## src/rtl/multicycle_ctrl.sv

```systemverilog
// multicycle_ctrl: fetch/decode/exec/mem/wb control FSM for the 5-bit-opcode datapath; HALT trap built only with `ILLEGAL_TRAP_EN`.
// 3-5 cycles per instruction plus stalls; mem_req is held until mem_ready, EXEC waits on md_done up to MD_TIMEOUT cycles.
module multicycle_ctrl #(
  parameter int CNT_W      = 16,
  parameter int MD_TIMEOUT = 32
) (
  input  logic             clk,
  input  logic             rst_n,
  input  logic [4:0]       opcode_i,
  input  logic             cmp_zero_i,
  input  logic             cmp_gt_i,
  input  logic             md_done_i,
  input  logic             mem_ready_i,
  output logic             mem_req_o,
  output logic             mem_we_o,
  output logic             addr_sel_o,
  output logic             ir_write_o,
  output logic             pc_write_o,
  output logic [1:0]       pc_src_o,
  output logic             alu_src_imm_o,
  output logic             alu_start_o,
  output logic             reg_write_o,
  output logic             wb_sel_o,
  output logic [2:0]       state_o,
  output logic [CNT_W-1:0] retired_o,
  output logic             err_o,
  output logic             illegal_o
);

  localparam logic [2:0] FETCH  = 3'd0;
  localparam logic [2:0] DECODE = 3'd1;
  localparam logic [2:0] EXEC   = 3'd2;
  localparam logic [2:0] MEM    = 3'd3;
  localparam logic [2:0] WB     = 3'd4;
`ifdef ILLEGAL_TRAP_EN
  localparam logic [2:0] HALT   = 3'd5;
`endif

  localparam int MD_CW = $clog2(MD_TIMEOUT + 1);

  logic [2:0]       state_q, state_d;
  logic [MD_CW-1:0] md_cnt_q, md_cnt_d;
  logic [CNT_W-1:0] retired_q;
  logic             err_q;
  logic             retire, err_set, ill_set;
  logic             legal, is_md, is_lw, is_sw, is_j, is_jr, br_taken;

  always_comb begin
    legal = 1'b0;
    case (opcode_i)
      5'h01, 5'h02, 5'h03, 5'h04, 5'h05, 5'h06, 5'h07,
      5'h09, 5'h0A, 5'h0C, 5'h0D, 5'h0E, 5'h0F,
      5'h10, 5'h11, 5'h12, 5'h13, 5'h14, 5'h15, 5'h16, 5'h17: legal = 1'b1;
      default: legal = 1'b0;
    endcase
  end

  assign is_md = !opcode_i[4] && (opcode_i[2:1] == 2'b11);
  assign is_lw = (opcode_i == 5'h12);
  assign is_sw = (opcode_i == 5'h13);
  assign is_jr = (opcode_i == 5'h16);
  assign is_j  = (opcode_i == 5'h17);
  assign br_taken = ((opcode_i == 5'h14) &&  cmp_zero_i) ||
                    ((opcode_i == 5'h15) && !cmp_zero_i) ||
                    ((opcode_i == 5'h10) &&  cmp_gt_i);

  // Enables are qualified by rst_n so they fall the instant reset asserts, not at the next edge.
  always_comb begin
    state_d       = state_q;
    md_cnt_d      = '0;
    retire        = 1'b0;
    err_set       = 1'b0;
    ill_set       = 1'b0;
    mem_req_o     = 1'b0;
    mem_we_o      = 1'b0;
    addr_sel_o    = 1'b0;
    ir_write_o    = 1'b0;
    pc_write_o    = 1'b0;
    pc_src_o      = 2'b00;
    alu_src_imm_o = 1'b0;
    alu_start_o   = 1'b0;
    reg_write_o   = 1'b0;
    wb_sel_o      = 1'b0;
    if (rst_n) begin
      case (state_q)
        FETCH: begin
          mem_req_o = 1'b1;
          if (mem_ready_i) begin
            ir_write_o = 1'b1;
            pc_write_o = 1'b1;
            state_d    = DECODE;
          end
        end
        DECODE: begin
          if (legal) begin
            state_d = EXEC;
          end else begin
`ifdef ILLEGAL_TRAP_EN
            ill_set = 1'b1;
            state_d = HALT;
`else
            retire  = 1'b1;
            state_d = FETCH;
`endif
          end
        end
        EXEC: begin
          alu_src_imm_o = opcode_i[3] | is_lw | is_sw;
          if (is_md) begin
            alu_start_o = (md_cnt_q == '0);
            md_cnt_d    = md_cnt_q + MD_CW'(1);
            if (md_done_i) begin
              md_cnt_d = '0;
              state_d  = WB;
            end else if (md_cnt_q == MD_CW'(MD_TIMEOUT - 1)) begin
              md_cnt_d = '0;
              err_set  = 1'b1;
              state_d  = FETCH;
            end
          end else if (opcode_i == 5'h10 || opcode_i == 5'h14 || opcode_i == 5'h15) begin
            pc_write_o = br_taken;
            pc_src_o   = br_taken ? 2'b01 : 2'b00;
            retire     = 1'b1;
            state_d    = FETCH;
          end else if (is_j || is_jr) begin
            pc_write_o = 1'b1;
            pc_src_o   = is_j ? 2'b10 : 2'b11;
            retire     = 1'b1;
            state_d    = FETCH;
          end else if (is_lw || is_sw) begin
            state_d = MEM;
          end else begin
            state_d = WB;
          end
        end
        MEM: begin
          mem_req_o  = 1'b1;
          addr_sel_o = 1'b1;
          mem_we_o   = is_sw;
          if (mem_ready_i) begin
            retire  = is_sw;
            state_d = is_sw ? FETCH : WB;
          end
        end
        WB: begin
          reg_write_o = 1'b1;
          wb_sel_o    = is_lw;
          retire      = 1'b1;
          state_d     = FETCH;
        end
`ifdef ILLEGAL_TRAP_EN
        HALT: state_d = HALT;
`endif
        default: state_d = FETCH;
      endcase
    end
  end

  always_ff @(posedge clk or negedge rst_n) begin
    if (!rst_n) begin
      state_q   <= FETCH;
      md_cnt_q  <= '0;
      retired_q <= '0;
      err_q     <= 1'b0;
    end else begin
      state_q  <= state_d;
      md_cnt_q <= md_cnt_d;
      if (retire) retired_q <= retired_q + CNT_W'(1);
      if (err_set) err_q <= 1'b1;
    end
  end

`ifdef ILLEGAL_TRAP_EN
  logic illegal_q;
  always_ff @(posedge clk or negedge rst_n) begin
    if (!rst_n)       illegal_q <= 1'b0;
    else if (ill_set) illegal_q <= 1'b1;
  end
  assign illegal_o = illegal_q;
`else
  assign illegal_o = 1'b0;
`endif

  assign state_o   = state_q;
  assign retired_o = retired_q;
  assign err_o     = err_q;

endmodule

```

## config.mk

```make
export PLATFORM = asap7
export DESIGN_NAME = multicycle_ctrl
export DESIGN_NICKNAME = d
export VERILOG_FILES = /design/src/rtl/multicycle_ctrl.sv
export SDC_FILE = /design/constraint.sdc
export NUM_CORES = 1
export LEC_CHECK = 0
export BUFFER_PORTS_ARGS = -buffer_cell BUFx4_ASAP7_75t_R
export CAP_MARGIN = 20
export CORE_MARGIN = 2.5
export CORE_UTILIZATION = 55
export CORNER = WC
export CTS_CLUSTER_SIZE = 10
export DETAILED_ROUTE_END_ITERATION = 7
export PLACE_DENSITY = 0.81
export SYNTH_ARGS = -nofsm -noshare
export SYNTH_HDL_FRONTEND = slang
export SYNTH_SLANG_ARGS = --single-unit
```

## constraint.sdc

```tcl
# times in ps, capacitances in fF
create_clock -name clk -period 530 [get_ports clk]
set_input_delay 53 -clock clk [delete_from_list [all_inputs] [get_ports clk]]
set_output_delay 53 -clock clk [all_outputs]
set_load 2 [all_outputs]
```

---- Word-level counts from Yosys, hierarchy flattened ----
Memories as Yosys holds them, arrays and structs flattened.
Index checks and enable logic that the tools add are counted.
cells by class
  $add $sub $neg .......................... 2
  multiply operators ...................... 0
  div/mod/pow operators ................... 0
  order comparisons ....................... 0
  eq/ne operators ......................... 16
  shifts and indexed selects .............. 0
  muxes and demuxes ....................... 57
  bitwise operators ....................... 2
  reductions and logical operators ........ 16
operators by type and width
  cell                     number
  $eq A5 B5 Y1 const B     7
  $mux W1                  34
  $mux W6                  5
  $mux W3                  9
  $add A16 B1 Y16 const B  1
  $mux W2                  6
  $pmux W3 S4              1
  $add A6 B1 Y6 const B    1
  $eq A3 B2 Y1 const B     2
  $eq A6 B5 Y1 const B     1
  $logic_not A6 Y1         1
  $logic_or A1 B1 Y1       6
  $logic_and A1 B1 Y1      4
  $ne A2 B2 Y1 const B     2
  $ne A4 B4 Y1 const B     1
  $pmux W1 S4              1
  $reduce_and A4 Y1        1
  $eq A3 B1 Y1 const B     1
  $eq A3 B3 Y1 const B     1
  $logic_not A3 Y1         1
  $eq A2 B2 Y1 const B     1
  $logic_not A1 Y1         2
  $or A1 B1 Y1             2
  $pmux W1 S2              1
  $reduce_or A2 Y1         1
storage, ports and cells
  bits in registers ....................... 26
  bits in latches ......................... 0
  memory bits (writable) .................. 0
  ROM bits ................................ 32
  input bits .............................. 11
  output and inout port bits .............. 32
  word-level logic and storage cells ...... 98
  memories kept ........................... 1
memories
  memory            words  bits a word  read ports  clocked after Yosys merged registers in  wr ports  RTL line  source
  (name not given)  32     1            1           0                                        0         50        case (opcode_i)

---- Longest topological paths before layout ----
Gate-level depths: netlist (run 1).
  word-level depth ........................ 9
  gate-level depth with buffers ........... 7
  gate-level depth less buffers ........... 5

---- Least setup slack after synthesis (run 1) ----
No wires, ideal clock.
  kind .................................... register to register
  from .................................... register md_cnt_q[0]
  to ...................................... register state_q[1] (netlist: state_o[1])
  library setup time ...................... 35.8 ps
  arrival time ............................ 425.3 ps
  data required time ...................... 494.2 ps
  path slack .............................. 68.9 ps
  cell stages (with the launch flop) ...... 7
  buffers on the path ..................... 1
  period minus slack after synthesis ...... 461.1 ps
  cell sequence ........................... DFFASRHQNx1 OR5x1 OA21x2 AO221x1 BUFx6f OR5x1 NAND2x2
on the way
  word-level cells in the longest chain between the ends .. 3
ends and longest elaborated chain
  what                                RTL line  source
  from (decl)                         42        logic [MD_CW-1:0] md_cnt_q, md_cnt_d;
  from (signal assigned)              167       md_cnt_q <= md_cnt_d;
  $eq A6 B5 Y1                        115       end else if (md_cnt_q == MD_CW'(MD_TIMEOUT - 1)) begin
  $ne A4 B4 Y1 (no source line)       n/a
  $reduce_and A4 Y1 (no source line)  n/a
  to (signal assigned)                166       state_q <= state_d;
  to (decl)                           41        logic [2:0] state_q, state_d;
No other way between the ends.
A chain may end at the register's enable or synchronous reset.

---- Worst setup path after layout (run 1) ----
  from .................................... register state_q[1] (netlist: state_o[1])
  to ...................................... output port pc_src_o[0]
on the way
  word-level cells in the longest chain between the ends .. 3
ends and longest elaborated chain
  what          RTL line  source
  $eq A3 B2 Y1  85        case (state_q)
  $mux W2       85
  $mux W2       84        if (rst_n) begin
  to (decl)     19        output logic [1:0] pc_src_o,
No other way between the ends.

==> results.md, run 1 <==
Clock tree:
- The clock reaches the later pin of the worst-skew pair after 76 ps.
- The root buffer cell is BUFx2_ASAP7_75t_R.
- In this run, post-CTS repair resized a total of 0 instances.
- Buffers inserted to repair hold after CTS numbered 1.
- Once the clock tree was built, the setup fixing pass inserted 0 buffers.
- The clock edge transition at the registers on the reported setup and hold paths is ~68 ps.
- TritonCTS built the clock tree.
- The maximum buffer depth of the clock tree is 2.
- CTS saw 26 sinks.
- The total CTS buffers is 3.
- The maximum level of the CTS H-tree is 1.

Power and ir drop:
- Summed over all cells, the static leakage comes to about 360 nW.
- The completed layout was analyzed and its total power is 220 uW.
- Across the VDD grid, the largest voltage drop is approximately 0.0018 V.
- Dividing total power by cell area gives a power density of around 7000 nW/um^2.

Setup path:
- The timing endpoint of the critical path is pc_src_o[0].
- STA classifies the critical path startpoint as a flop.
- Across all register-to-register paths, the minimum setup slack is between 50 and 60 ps.
- STA classifies the critical path endpoint as a primary output.
- The worst setup path startpoint is state_o[1]$_DFFE_PN0P_.
- At the worst endpoint, the required time is 477 ps.
- The highest fanout seen on the critical path is 8.
- The depth of the worst register-to-register path is 5.
- STA puts the critical path data arrival time at between 400 and 500 ps.
- The category of the critical setup timing path is flop to primary output.
- In this run the critical register-to-register path is captured at retired_o[6]$_DFFE_PN0P_.
- In this run the critical register-to-register path is launched from state_o[1]$_DFFE_PN0P_.

Timing:
- Setup repair after global routing left no endpoint under its margin.
- The worst path needs around 500 ps of the cycle, external delays included.
- The worst pin sits at a relative slew slack of 0.479.
- The final cycle utilization of the critical path is 0.948.
- The smallest hold slack is -1.61 ps.
- Summed over all failing endpoints, the final setup total negative slack is 0 ps.
- The count of final max-slew check failures was 0.
- The peak clock frequency supported by timing is ~2000 MHz.
- For the final database, setup skew stands at between 10 and 15 ps.
- The final-report hold violation count was 5.
- At the pin with the least slew margin, the transition time is around 170 ps.
- Setup violations remaining at the end of the flow were counted as 0.

Detailed routing:
- The DRC violation count after routing is 0.
- The final route contains 1957 vias.
- The final routed wirelength across all metal layers is about 530 um.
- The routed length per placed instance is between 1.5 and 2 um.
- The routed via count divided by cell count is about 6.4.
- The pre-antenna-repair detailed-routing pass consisted of 4 iterations.
- The starting DRC count in detailed routing is between 100 and 150.
- The count of nets left with antenna violations once routing finished came out at 0.

Logic synthesis:
- Synthesis handed over a netlist of just under 200 instances.
- In this run the mean area of a mapped cell was 0.134 um^2.
- The mapped netlist covers 26.1 um^2.
- Yosys attributes the largest share of cell area to DFFASRHQNx1_ASAP7_75t_R, XNOR2x2_ASAP7_75t_R, OA211x2_ASAP7_75t_R.
- The number of distinct standard cells referenced by the synthesized netlist is 32.
- The largest total area in the synthesized netlist belongs to DFFASRHQNx1_ASAP7_75t_R.
- For this run, the number of Yosys warnings is 1.
- The share of synthesized area in the top cell type comes to 0.377.
- The most used flip-flop cell after synthesis is DFFASRHQNx1_ASAP7_75t_R.
- The most common cell in the netlist is INVx1_ASAP7_75t_R.
- The register bit total from synthesis is 26.
- By count the netlist is led by INVx1_ASAP7_75t_R, DFFASRHQNx1_ASAP7_75t_R, OA211x2_ASAP7_75t_R, XNOR2x2_ASAP7_75t_R, AND3x1_ASAP7_75t_R.
- For this run, asynchronously set or reset flops after synthesis account for 1.00.
- For this run, the register share of the synthesized area comes to 0.377.

Worst hold path:
- In this run the worst hold path is classified as input port to asynchronous set/reset pin.

Global route:
- Entering global routing, the biggest net connects 33 pins.
- The combined global-route utilization of all metal layers is 0.0455.
- The via count of the first global-routing pass is ~1700.
- The wire length of the first global-routing pass is ~840 um.
- The sum of overflow across all layers after global routing is 0.

Placement:
- Summed over all nets, the half-perimeter wirelength after detailed placement is between 400 and 500 um.
- The cell area after placement is approximately 32 um^2.
- The congestion estimate from routability-driven global placement came to 0.523.
- The number of input and output port buffers inserted is 41.

Job:
- The number of max-cap violations is 0.

Floorplan:
- The initial utilization of the core area, before any placement, comes to 0.593.
- The die covers 141 um^2.
- The number of top-level design ports is 43.
- The core box area is around 44 um^2.
- The vertical extent of the die is between 10 and 15 um.
- The horizontal extent of the die is 11.9 um.
- The floorplan has 24 rows.

Layout:
- After routing the design area is 32.1 um^2.
- Relative to the synthesized area, the layout overhead comes to 23.0%.
- The number of filler instances in the final layout is between 200 and 250.
- Of the cells placed in the final design, the portion with a size suffix greater than 1 is 0.420.
- The net count reported at finish is 270.
- The number of antenna repair diodes is 0.

Outcome:
- The run finished, with violations left.
- The final reports fail on negative hold slack.
## final cells by class
cell class / count / area [um^2] / share of cell area
Tap cell: 48 / 1.40 / 0.0435
Multi-Input combinational cell: 118 / 13.2 / 0.411
Tie cell: 27 / 1.18 / 0.0367
Sequential cell: 26 / 9.86 / 0.307
Timing Repair Buffer: 47 / 4.62 / 0.144
Inverter: 36 / 1.65 / 0.0512
Clock buffer: 3 / 0.219 / 0.00680
## stage by stage
stage / setup slack [ps] / hold slack [ps] / instances / utilization
detailed placement: 67.8 / 77.5 / 301 / 0.723
global route: 12.8 / 0.185 / 305 / 0.729
floorplan: 68.9 / 24.8 / 220 / -
finish: 27.4 / -1.61 / 305 / 0.729
CTS: 31.0 / 2.11 / 305 / 0.729
global placement: 66.7 / 76.6 / 301 / 0.723
## worst min-delay path by stage
stage,start,end,cells past startpoint
floorplan,rst_n,err_o$_DFFE_PN0P_,0
global placement,rst_n,retired_o[13]$_DFFE_PN0P_,1
detailed placement,rst_n,retired_o[13]$_DFFE_PN0P_,1
CTS,rst_n,retired_o[13]$_DFFE_PN0P_,2
global route,rst_n,retired_o[13]$_DFFE_PN0P_,2
finish,rst_n,retired_o[14]$_DFFE_PN0P_,2
## per-layer routing
layer | wire (um) | GRT usage | part of all wire | vias to the layer above
M5 | 23 | 0.0144 | 0.044 | 0
M3 | 251 | 0.0885 | 0.48 | 132
M7 | 0 | 0 | 0 | -
M2 | 183 | 0.0957 | 0.35 | 1039
M6 | 0 | 0 | 0 | 0
M1 | - | - | - | 759
M4 | 68 | 0.0230 | 0.13 | 27
## registers in the layout, indices dropped and copies added, names as in the netlist
name,cells
retired_o,16
state_o,3
md_cnt_q,6
err_o,1
## logic make-up after synthesis
kind of cell / synth area share
other: 0.00335
DFF: 0.377
AOI/OAI and AO/OA: 0.167
xor gates and xnor gates: 0.110
buffers and inverters: 0.114
and+or+nand+nor: 0.228
## cell usage in the layout, fill, tap and decap left out, drive strengths merged, types with 3 or more instances in the layout
master     instances
AND3              14
AND5               5
NAND2              6
OA21               8
BUF               50
OAI21              3
DFFASRHQN         26
TIEHI             26
OR3                5
OR5                4
XNOR2             17
AND4               4
AO21               4
AND2              10
OR4                4
NOR2               8
OA211             17
INV               36
## worst max-delay path, cell delays in order (launching register included)
cell and delay (ps):
DFFASRHQNx1_ASAP7_75t_R 153, INVx5_ASAP7_75t_R 30, AND3x1_ASAP7_75t_R 52, AND4x1_ASAP7_75t_R 58, OA211x2_ASAP7_75t_R 43, BUFx4_ASAP7_75t_R 37
## report_power, final
part           switching [mW]  leakage, nW  internal, mW
Clock                  0.0127         2.83       0.00461
Combinational          0.0506          298        0.0679
Sequential             0.0205         63.5        0.0634
No activity file was read; power rests on OpenSTA's default activity.
==> inputs of run 2 (changes only) <==
--- a/config.mk
+++ b/config.mk
@@ -12,6 +12,7 @@
 export CORNER = WC
 export CTS_CLUSTER_SIZE = 10
 export DETAILED_ROUTE_END_ITERATION = 7
+export MAX_ROUTING_LAYER = M5
 export PLACE_DENSITY = 0.81
 export SYNTH_ARGS = -nofsm -noshare
 export SYNTH_HDL_FRONTEND = slang
==> run 2 against run 1 <==
  * The run now ends clean
  * Utilization increased by 0.17 points
  * Clock power about the same
  * Non-clock buffer count increased by 1
  * Clock skew decreased by 1.2 ps
  * Critical path type unchanged
==> results.md, run 2 (synthesized netlist as in run 1, its figures left out) <==
Outcome:
- The flow ran to the end, and the final reports show no timing, DRC or antenna violations.

Clock tree:
- The count of clock tree sinks is 26.
- The maximum level of the CTS H-tree is 1.
- The later-pin clock latency in the skew report is roughly 74 ps.
- The number of gates resized after CTS was 0.
- The clock edge transition at the registers on the reported setup and hold paths is ~64 ps.
- The maximum buffer depth of the clock tree is 2.
- The tree is rooted in a BUFx2_ASAP7_75t_R.
- After clock tree synthesis, the setup repair step added 0 buffers.
- The number of hold buffers added after CTS was 1.
- TritonCTS built the clock tree.
- The total CTS buffers is 3.

Layout:
- The register with the most flip-flops in the layout has 16 of them.
- The layout has 267 filler cells.
- The count of placed standard cells in the final layout, fillers left out is between 300 and 400.
- The number of antenna diodes in the final layout is 0.
- The area added between synthesis and finish is 23.3%.
- In the layout the commonest cells are BUFx4_ASAP7_75t_R, INVx1_ASAP7_75t_R, DFFASRHQNx1_ASAP7_75t_R, TIEHIx1_ASAP7_75t_R.
- The final design instance area without fill is ~32 um^2.
- For this run, the share of the core covered by cells in the final layout is 0.731.
- The most frequent standard cell in the layout excluding fill and tap cells is BUFx4_ASAP7_75t_R.
- Of the cells placed in the final design, the portion with a size suffix greater than 1 is 0.422.
- The net count reported at finish is about 270.

Timing:
- Derived from the worst setup path, the maximum achievable clock frequency is 2000 MHz.
- The worst setup skew after layout is 9.26 ps.
- The measured slew at the worst slew-check pin is about 160 ps.
- The final cycle utilization of the critical path is 0.944.
- The final sum of negative setup slack is 0 ps.
- The worst pin sits at a relative slew slack of 0.489.
- The final setup violation count is 0.
- The final period demand of the worst path is between 500 and 600 ps.
- Hold is met by about 24 ps.
- The final setup slack of the worst path is just under 30 ps.
- The final-report hold violation count is 0.
- Setup repair after global routing left no endpoint under its margin.
- The count of final max-slew check failures came to 0.

Global route:
- The layer flagged by global routing as most heavily used is M2.
- The fraction of M4 tracks used by global routing is 0.0233.
- In the global route stage, overall resource usage came out at 0.0595.
- The total overflow left after global routing is 0.
- Entering global routing, the biggest net connects 33 pins.
- The M2 routing resource usage after global routing is 0.0948.
- For this run, global-route usage on M3 was measured as 0.0888.
- The via count of the first global-routing pass is between 1500 and 2000.
- The wire length of the first global-routing pass is roughly 840 um.

Detailed routing:
- The routed design has roughly 530 um of wire.
- The detail route stage leaves a number of antenna-violating nets equal to 0.
- Across all layers, the routed design uses about 1900 vias.
- After detailed routing, the average wire length per cell comes to 1.73 um.
- The first detailed-routing pass took 3 iterations.
- The starting DRC count in detailed routing is 150.
- For this run, design rule violations remaining after detail routing come to 0.
- The routed via count divided by cell count is 6.31.

Placement:
- The pre-CTS setup slack is between 60 and 70 ps.
- The wire-length estimate of the detail-placed layout is 423 um.
- The congestion estimate from routability-driven global placement came to 0.564.
- During placement, the flow inserted port buffers numbering 41.
- Once placement finished, the instance area stood at about 32 um^2.
- After detailed placement, the design holds a cell count of 301.

Setup path:
- The worst setup path is captured at a primary output.
- The category of the critical setup timing path is flop to primary output.
- In this run the worst path has a maximum fanout of 8.
- The start of the worst register-to-register path is state_o[2]$_DFFE_PN0P_.
- Data arrives at the worst endpoint at roughly 450 ps.
- The required time at the endpoint of the critical path is about 480 ps.
- STA classifies the critical path startpoint as a flop.
- The worst register-to-register path ends at retired_o[8]$_DFFE_PN0P_.
- The depth of the worst register-to-register path is 5.
- For flop-to-flop paths, the worst setup slack is about 57 ps.

Job:
- The number of max-cap violations is 0.

Floorplan:
- After floorplanning, the core was sized to cover ~44 um^2.
- The number of top-level design ports is 43.
- In this run the horizontal extent of the chip is around 12 um.
- The die area is 141 um^2.
- For this configuration, the core starts out at a cell density of 0.593.
- The vertical extent of the die is ~12 um.
- The cell row count is 24.

Power and ir drop:
- For this design the ratio of total power to cell area is 6830 nW/um^2.
- The total power is around 220 uW.
- Across the VDD grid, the largest voltage drop is between 0.0015 and 0.002 V.
- The analysis attributes to cell leakage a power of between 300 and 400 nW.

Worst hold path:
- The path type of the worst min-delay path is input port to asynchronous set/reset pin.
## run 2: changes by cell type in the layout (fill, tap and decap cells not counted)
cell               delta
BUFx2_ASAP7_75t_R     +1
## run 2: worst max-delay path by stage
| stage | from | endpoint | depth (start not counted) |
|---|---|---|---|
| final | state_o[1]$_DFFE_PN0P_ | pc_src_o[0] | 5 |
| after global routing | state_o[1]$_DFFE_PN0P_ | pc_src_o[0] | 5 |
| after CTS | state_o[1]$_DFFE_PN0P_ | pc_src_o[0] | 5 |
| after detailed placement | state_o[2]$_DFFE_PN0P_ | retired_o[11]$_DFFE_PN0P_ | 5 |
| after global placement | state_o[2]$_DFFE_PN0P_ | retired_o[8]$_DFFE_PN0P_ | 5 |
| after floorplan | md_cnt_q[0]$_DFF_PN0_ | state_o[1]$_DFFE_PN0P_ | 6 |
## run 2: area by class of cell
cell class              instances  area, um^2  area share
clock buffers                   3       0.219     0.00679
inverters                      36        1.65      0.0511
well taps                      48        1.40      0.0434
tie cells                      27        1.18      0.0367
repair buffers                 48        4.69       0.146
multi-input cells             118        13.2       0.410
flip-flops and latches         26        9.86       0.306
## run 2: metal layers
metal	routed length, um	vias up
M1	-	761
M2	187	1028
M3	249	114
M4	66	29
M5	27	0
M6	0	0
M7	0	-
## run 2: worst max-delay path, cell delays in order, from the launching register on
cell and delay, ps:
DFFASRHQNx1_ASAP7_75t_R 151, INVx5_ASAP7_75t_R 30, AND3x1_ASAP7_75t_R 52, AND4x1_ASAP7_75t_R 58, OA211x2_ASAP7_75t_R 44, BUFx4_ASAP7_75t_R 37
## run 2: where the power goes
group,leakage [nW],switching [mW],internal (mW)
combinational,299,0.0506,0.0679
sequential,63.5,0.0207,0.0634
clock,2.83,0.0124,0.00461
total,365,0.0836,0.136
==> inputs of run 3 (changes only) <==
==> constraint.sdc (replaced) <==
# times in ps, capacitances in fF
create_clock -name clk -period 500 [get_ports clk]
set_input_delay 50 -clock clk [delete_from_list [all_inputs] [get_ports clk]]
set_output_delay 50 -clock clk [all_outputs]
set_load 2 [all_outputs]
==> run 3 against run 2 <==
  * First-iteration DRC count decreased by 25%
  * Clock skew decreased by 1.3 ps
  * Via count increased by 3.7%
  * Cell area increased by 2.4%
  * Clock power increased by 42%
  * Critical endpoint unchanged
  * Largest power group unchanged
  * Highest routed layer unchanged
==> results.md, run 3 (synthesized netlist as in run 1, its figures left out) <==
Setup path:
- The start of the worst register-to-register path is state_o[1]$_DFFE_PN0P_.
- The worst setup path startpoint is state_o[0]$_DFFE_PN0P_.
- The highest fanout seen on the critical path is 10.
- STA classifies the critical path endpoint as a primary output.
- On the worst path, the slowest cell contributes a delay of just over 100 ps.
- At the worst endpoint, the required time is 450 ps.
- STA classifies the critical path startpoint as a flop.
- The total buffers and inverters traversed by the critical path is 2.
- The category of the critical setup timing path is flop to primary output.
- The arrival time at the worst endpoint is about 430 ps.
- Broken down by cell family, the worst path's largest delay share belongs to simple AND/OR/NAND/NOR gates.
- Among all stages on the critical path, the largest delay is contributed by DFFASRHQNx1_ASAP7_75t_R.
- Walking the worst path, the cells encountered are BUFx2 -> AND3x1 -> AND4x1 -> OA211x2 -> BUFx4.

Layout:
- The area added between synthesis and finish is 26.2%.
- The most frequent standard cell in the layout excluding fill and tap cells is BUFx4_ASAP7_75t_R.
- The number of flip-flops under the largest register name is 16.
- The net count reported at finish is between 200 and 300.
- The share of cells above drive strength 1 is 0.440.
- The count of cells in the finished layout, fillers not included, comes to 314.
- In the layout the commonest cells are BUFx4_ASAP7_75t_R, INVx1_ASAP7_75t_R, DFFASRHQNx1_ASAP7_75t_R, TIEHIx1_ASAP7_75t_R.
- The layout has 250 filler cells.
- The number of antenna repair diodes is 0.

Clock tree:
- The post-cts resize count is 0.
- Clock-pin slew was measured on the worst setup and hold paths at between 60 and 70 ps.
- The maximum buffer depth of the clock tree is 2.
- The count of clock tree sinks is 26.
- TritonCTS created 3 clock buffers.
- The CTS tree is done.
- For the worst-skew pair, the clock arrives at the later sink with an insertion delay of around 75 ps.
- In this run the number of H-tree levels came out at 1.
- Clock tree synthesis selected as its root buffer the cell BUFx2_ASAP7_75t_R.

Floorplan:
- The die is ~12 um tall.
- For this configuration, the core starts out at a cell density of 0.593.
- The number of top-level design ports is 43.
- The horizontal extent of the die is approximately 12 um.
- In this run the core area contains 24 standard-cell rows.
- The core region is 44.1 um^2.
- The die area is approximately 140 um^2.

Power and ir drop:
- For this design the ratio of total power to cell area is between 7000 and 8000 nW/um^2.
- The static leakage is ~380 nW.
- The analysis attributes to net switching a power of around 91 uW.
- The internal portion of total power is around 150 uW.
- Of the total power, the clock network draws 0.099.
- The worst IR drop on VDD is 0.00198 V.
- Of the total power, the share spent switching nets is 0.372.
- The share of power burned in combinational logic is 0.553.
- The total power is roughly 240 uW.
- The sequential share of power is 0.349.

Detailed routing:
- The remaining number of nets flagged by the antenna check after routing is 0.
- The total via count in the routed design is between 2000 and 2500.
- The starting DRC count in detailed routing is 113.
- The final routed wirelength across all metal layers is approximately 540 um.
- After detailed routing, the average wire length per cell comes to 1.73 um.
- Using the TritonRoute via totals, the vias-per-cell ratio works out to 6.38.
- The first detailed-routing pass took 4 iterations.
- The DRC violation count after routing is 0.

Global route:
- The total overflow left after global routing is 0.
- The first global-routing pass estimated around 850 um of wire.
- Entering global routing, the biggest net connects 30 pins.
- The combined global-route utilization of all metal layers is 0.0606.
- The via count of the first global-routing pass is roughly 1800.

Timing:
- The final sum of negative setup slack is 0 ps.
- Measured against its own limit, the worst slew margin works out to 0.493.
- The count of final max-slew check failures is 0.
- Setup slack closes at approximately 21 ps.
- The final-report hold violation count is 0.
- Static timing analysis puts the maximum clock frequency at ~2100 MHz.
- Subtracting the final worst setup slack from the clock period gives approximately 480 ps.
- On the final layout, the worst hold slack is 19.7 ps.
- For the pin with the worst max-slew slack, the measured transition is around 160 ps.
- Setup violations remaining at the end of the flow were counted as 0.
- The final cycle utilization of the critical path is 0.958.
- Setup repair after global routing left no endpoint under its margin.
- Between clock sinks in the finished design, the worst skew comes to between 8 and 9 ps.

Placement:
- The half-perimeter wire length after detailed placement is 423 um.
- The final weighted congestion of routability-driven global placement is 0.564.
- Port buffering added just over 40 buffers.
- The total instance count after detailed placement is 304.
- The pre-CTS setup slack is 39.0 ps.

Job:
- The number of max-cap violations is 0.

Worst hold path:
- The worst hold path belongs to the class input port to asynchronous set/reset pin.

Outcome:
- The run finished with clean final reports.
[run 3: final cells by class]
class                           instances  area, um^2  share of cell area
Multi-Input combinational cell        118        13.2               0.401
Sequential cell                        26        9.86               0.299
Timing Repair Buffer                   55        5.29               0.160
Inverter                               36        1.65              0.0499
Tap cell                               48        1.40              0.0424
Tie cell                               27        1.18              0.0358
Clock buffer                            4       0.394              0.0119
[run 3: per-stage QoR]
| stage | instance area, um^2 | util |
|---|---|---|
| 3_3_place_gp | 32.1 | 0.728 |
| 2_1_floorplan | 27.2 | - |
| 3_5_place_dp | 32.1 | 0.728 |
| 5_1_grt | 33.0 | 0.748 |
| 4_1_cts | 32.8 | 0.743 |
| 6_report | 33.0 | 0.748 |
[run 3: what timing repair did]
item | CTS | global route
setup endpoints to repair | 1 | 1
hold buffers | 3 | 0
hold endpoints to repair | 16 | 0
setup buffers | 1 | 2
pin swaps | 0 | 0
[run 3: path summary, 6_finish.rpt]
check	end	slack (ps)	cells after the start
worst max-delay path	pc_src_o[0]	21	5
min in group clk	state_o[1]$_DFFE_PN0P_	41	4
worst min-delay path	state_o[0]$_DFFE_PN0P_	20	3
worst min register to register	err_o$_DFFE_PN0P_	96	2
max in group asynchronous	retired_o[4]$_DFFE_PN0P_	363	4
worst max register to register	retired_o[7]$_DFFE_PN0P_	28	5
[run 3: routing by layer]
metal | track usage | vias up | wire (um)
M1 | - | 776 | -
M2 | 0.0969 | 1068 | 191
M3 | 0.0885 | 127 | 254
M4 | 0.0242 | 33 | 71
M5 | 0.0182 | 0 | 26
M6 | - | 0 | 0
M7 | - | - | 0
[run 3: power groups by stage]
stage	clock network (mW)	logic [mW]	registers, mW
after CTS	0.0244	0.131	0.0871
after floorplan	0	0.0942	0.0845
after global routing	0.0260	0.142	0.0869
after global placement	0	0.129	0.0891
final	0.0241	0.135	0.0852
after detailed placement	0	0.129	0.0895
[run 3: worst register-to-register path, stage by stage, from the launching register on]
cell,delay [ps]
DFFASRHQNx1_ASAP7_75t_R,128
BUFx2_ASAP7_75t_R,58
AND5x1_ASAP7_75t_R,39
AO221x1_ASAP7_75t_R,98
OA211x2_ASAP7_75t_R,80
XNOR2x2_ASAP7_75t_R,45
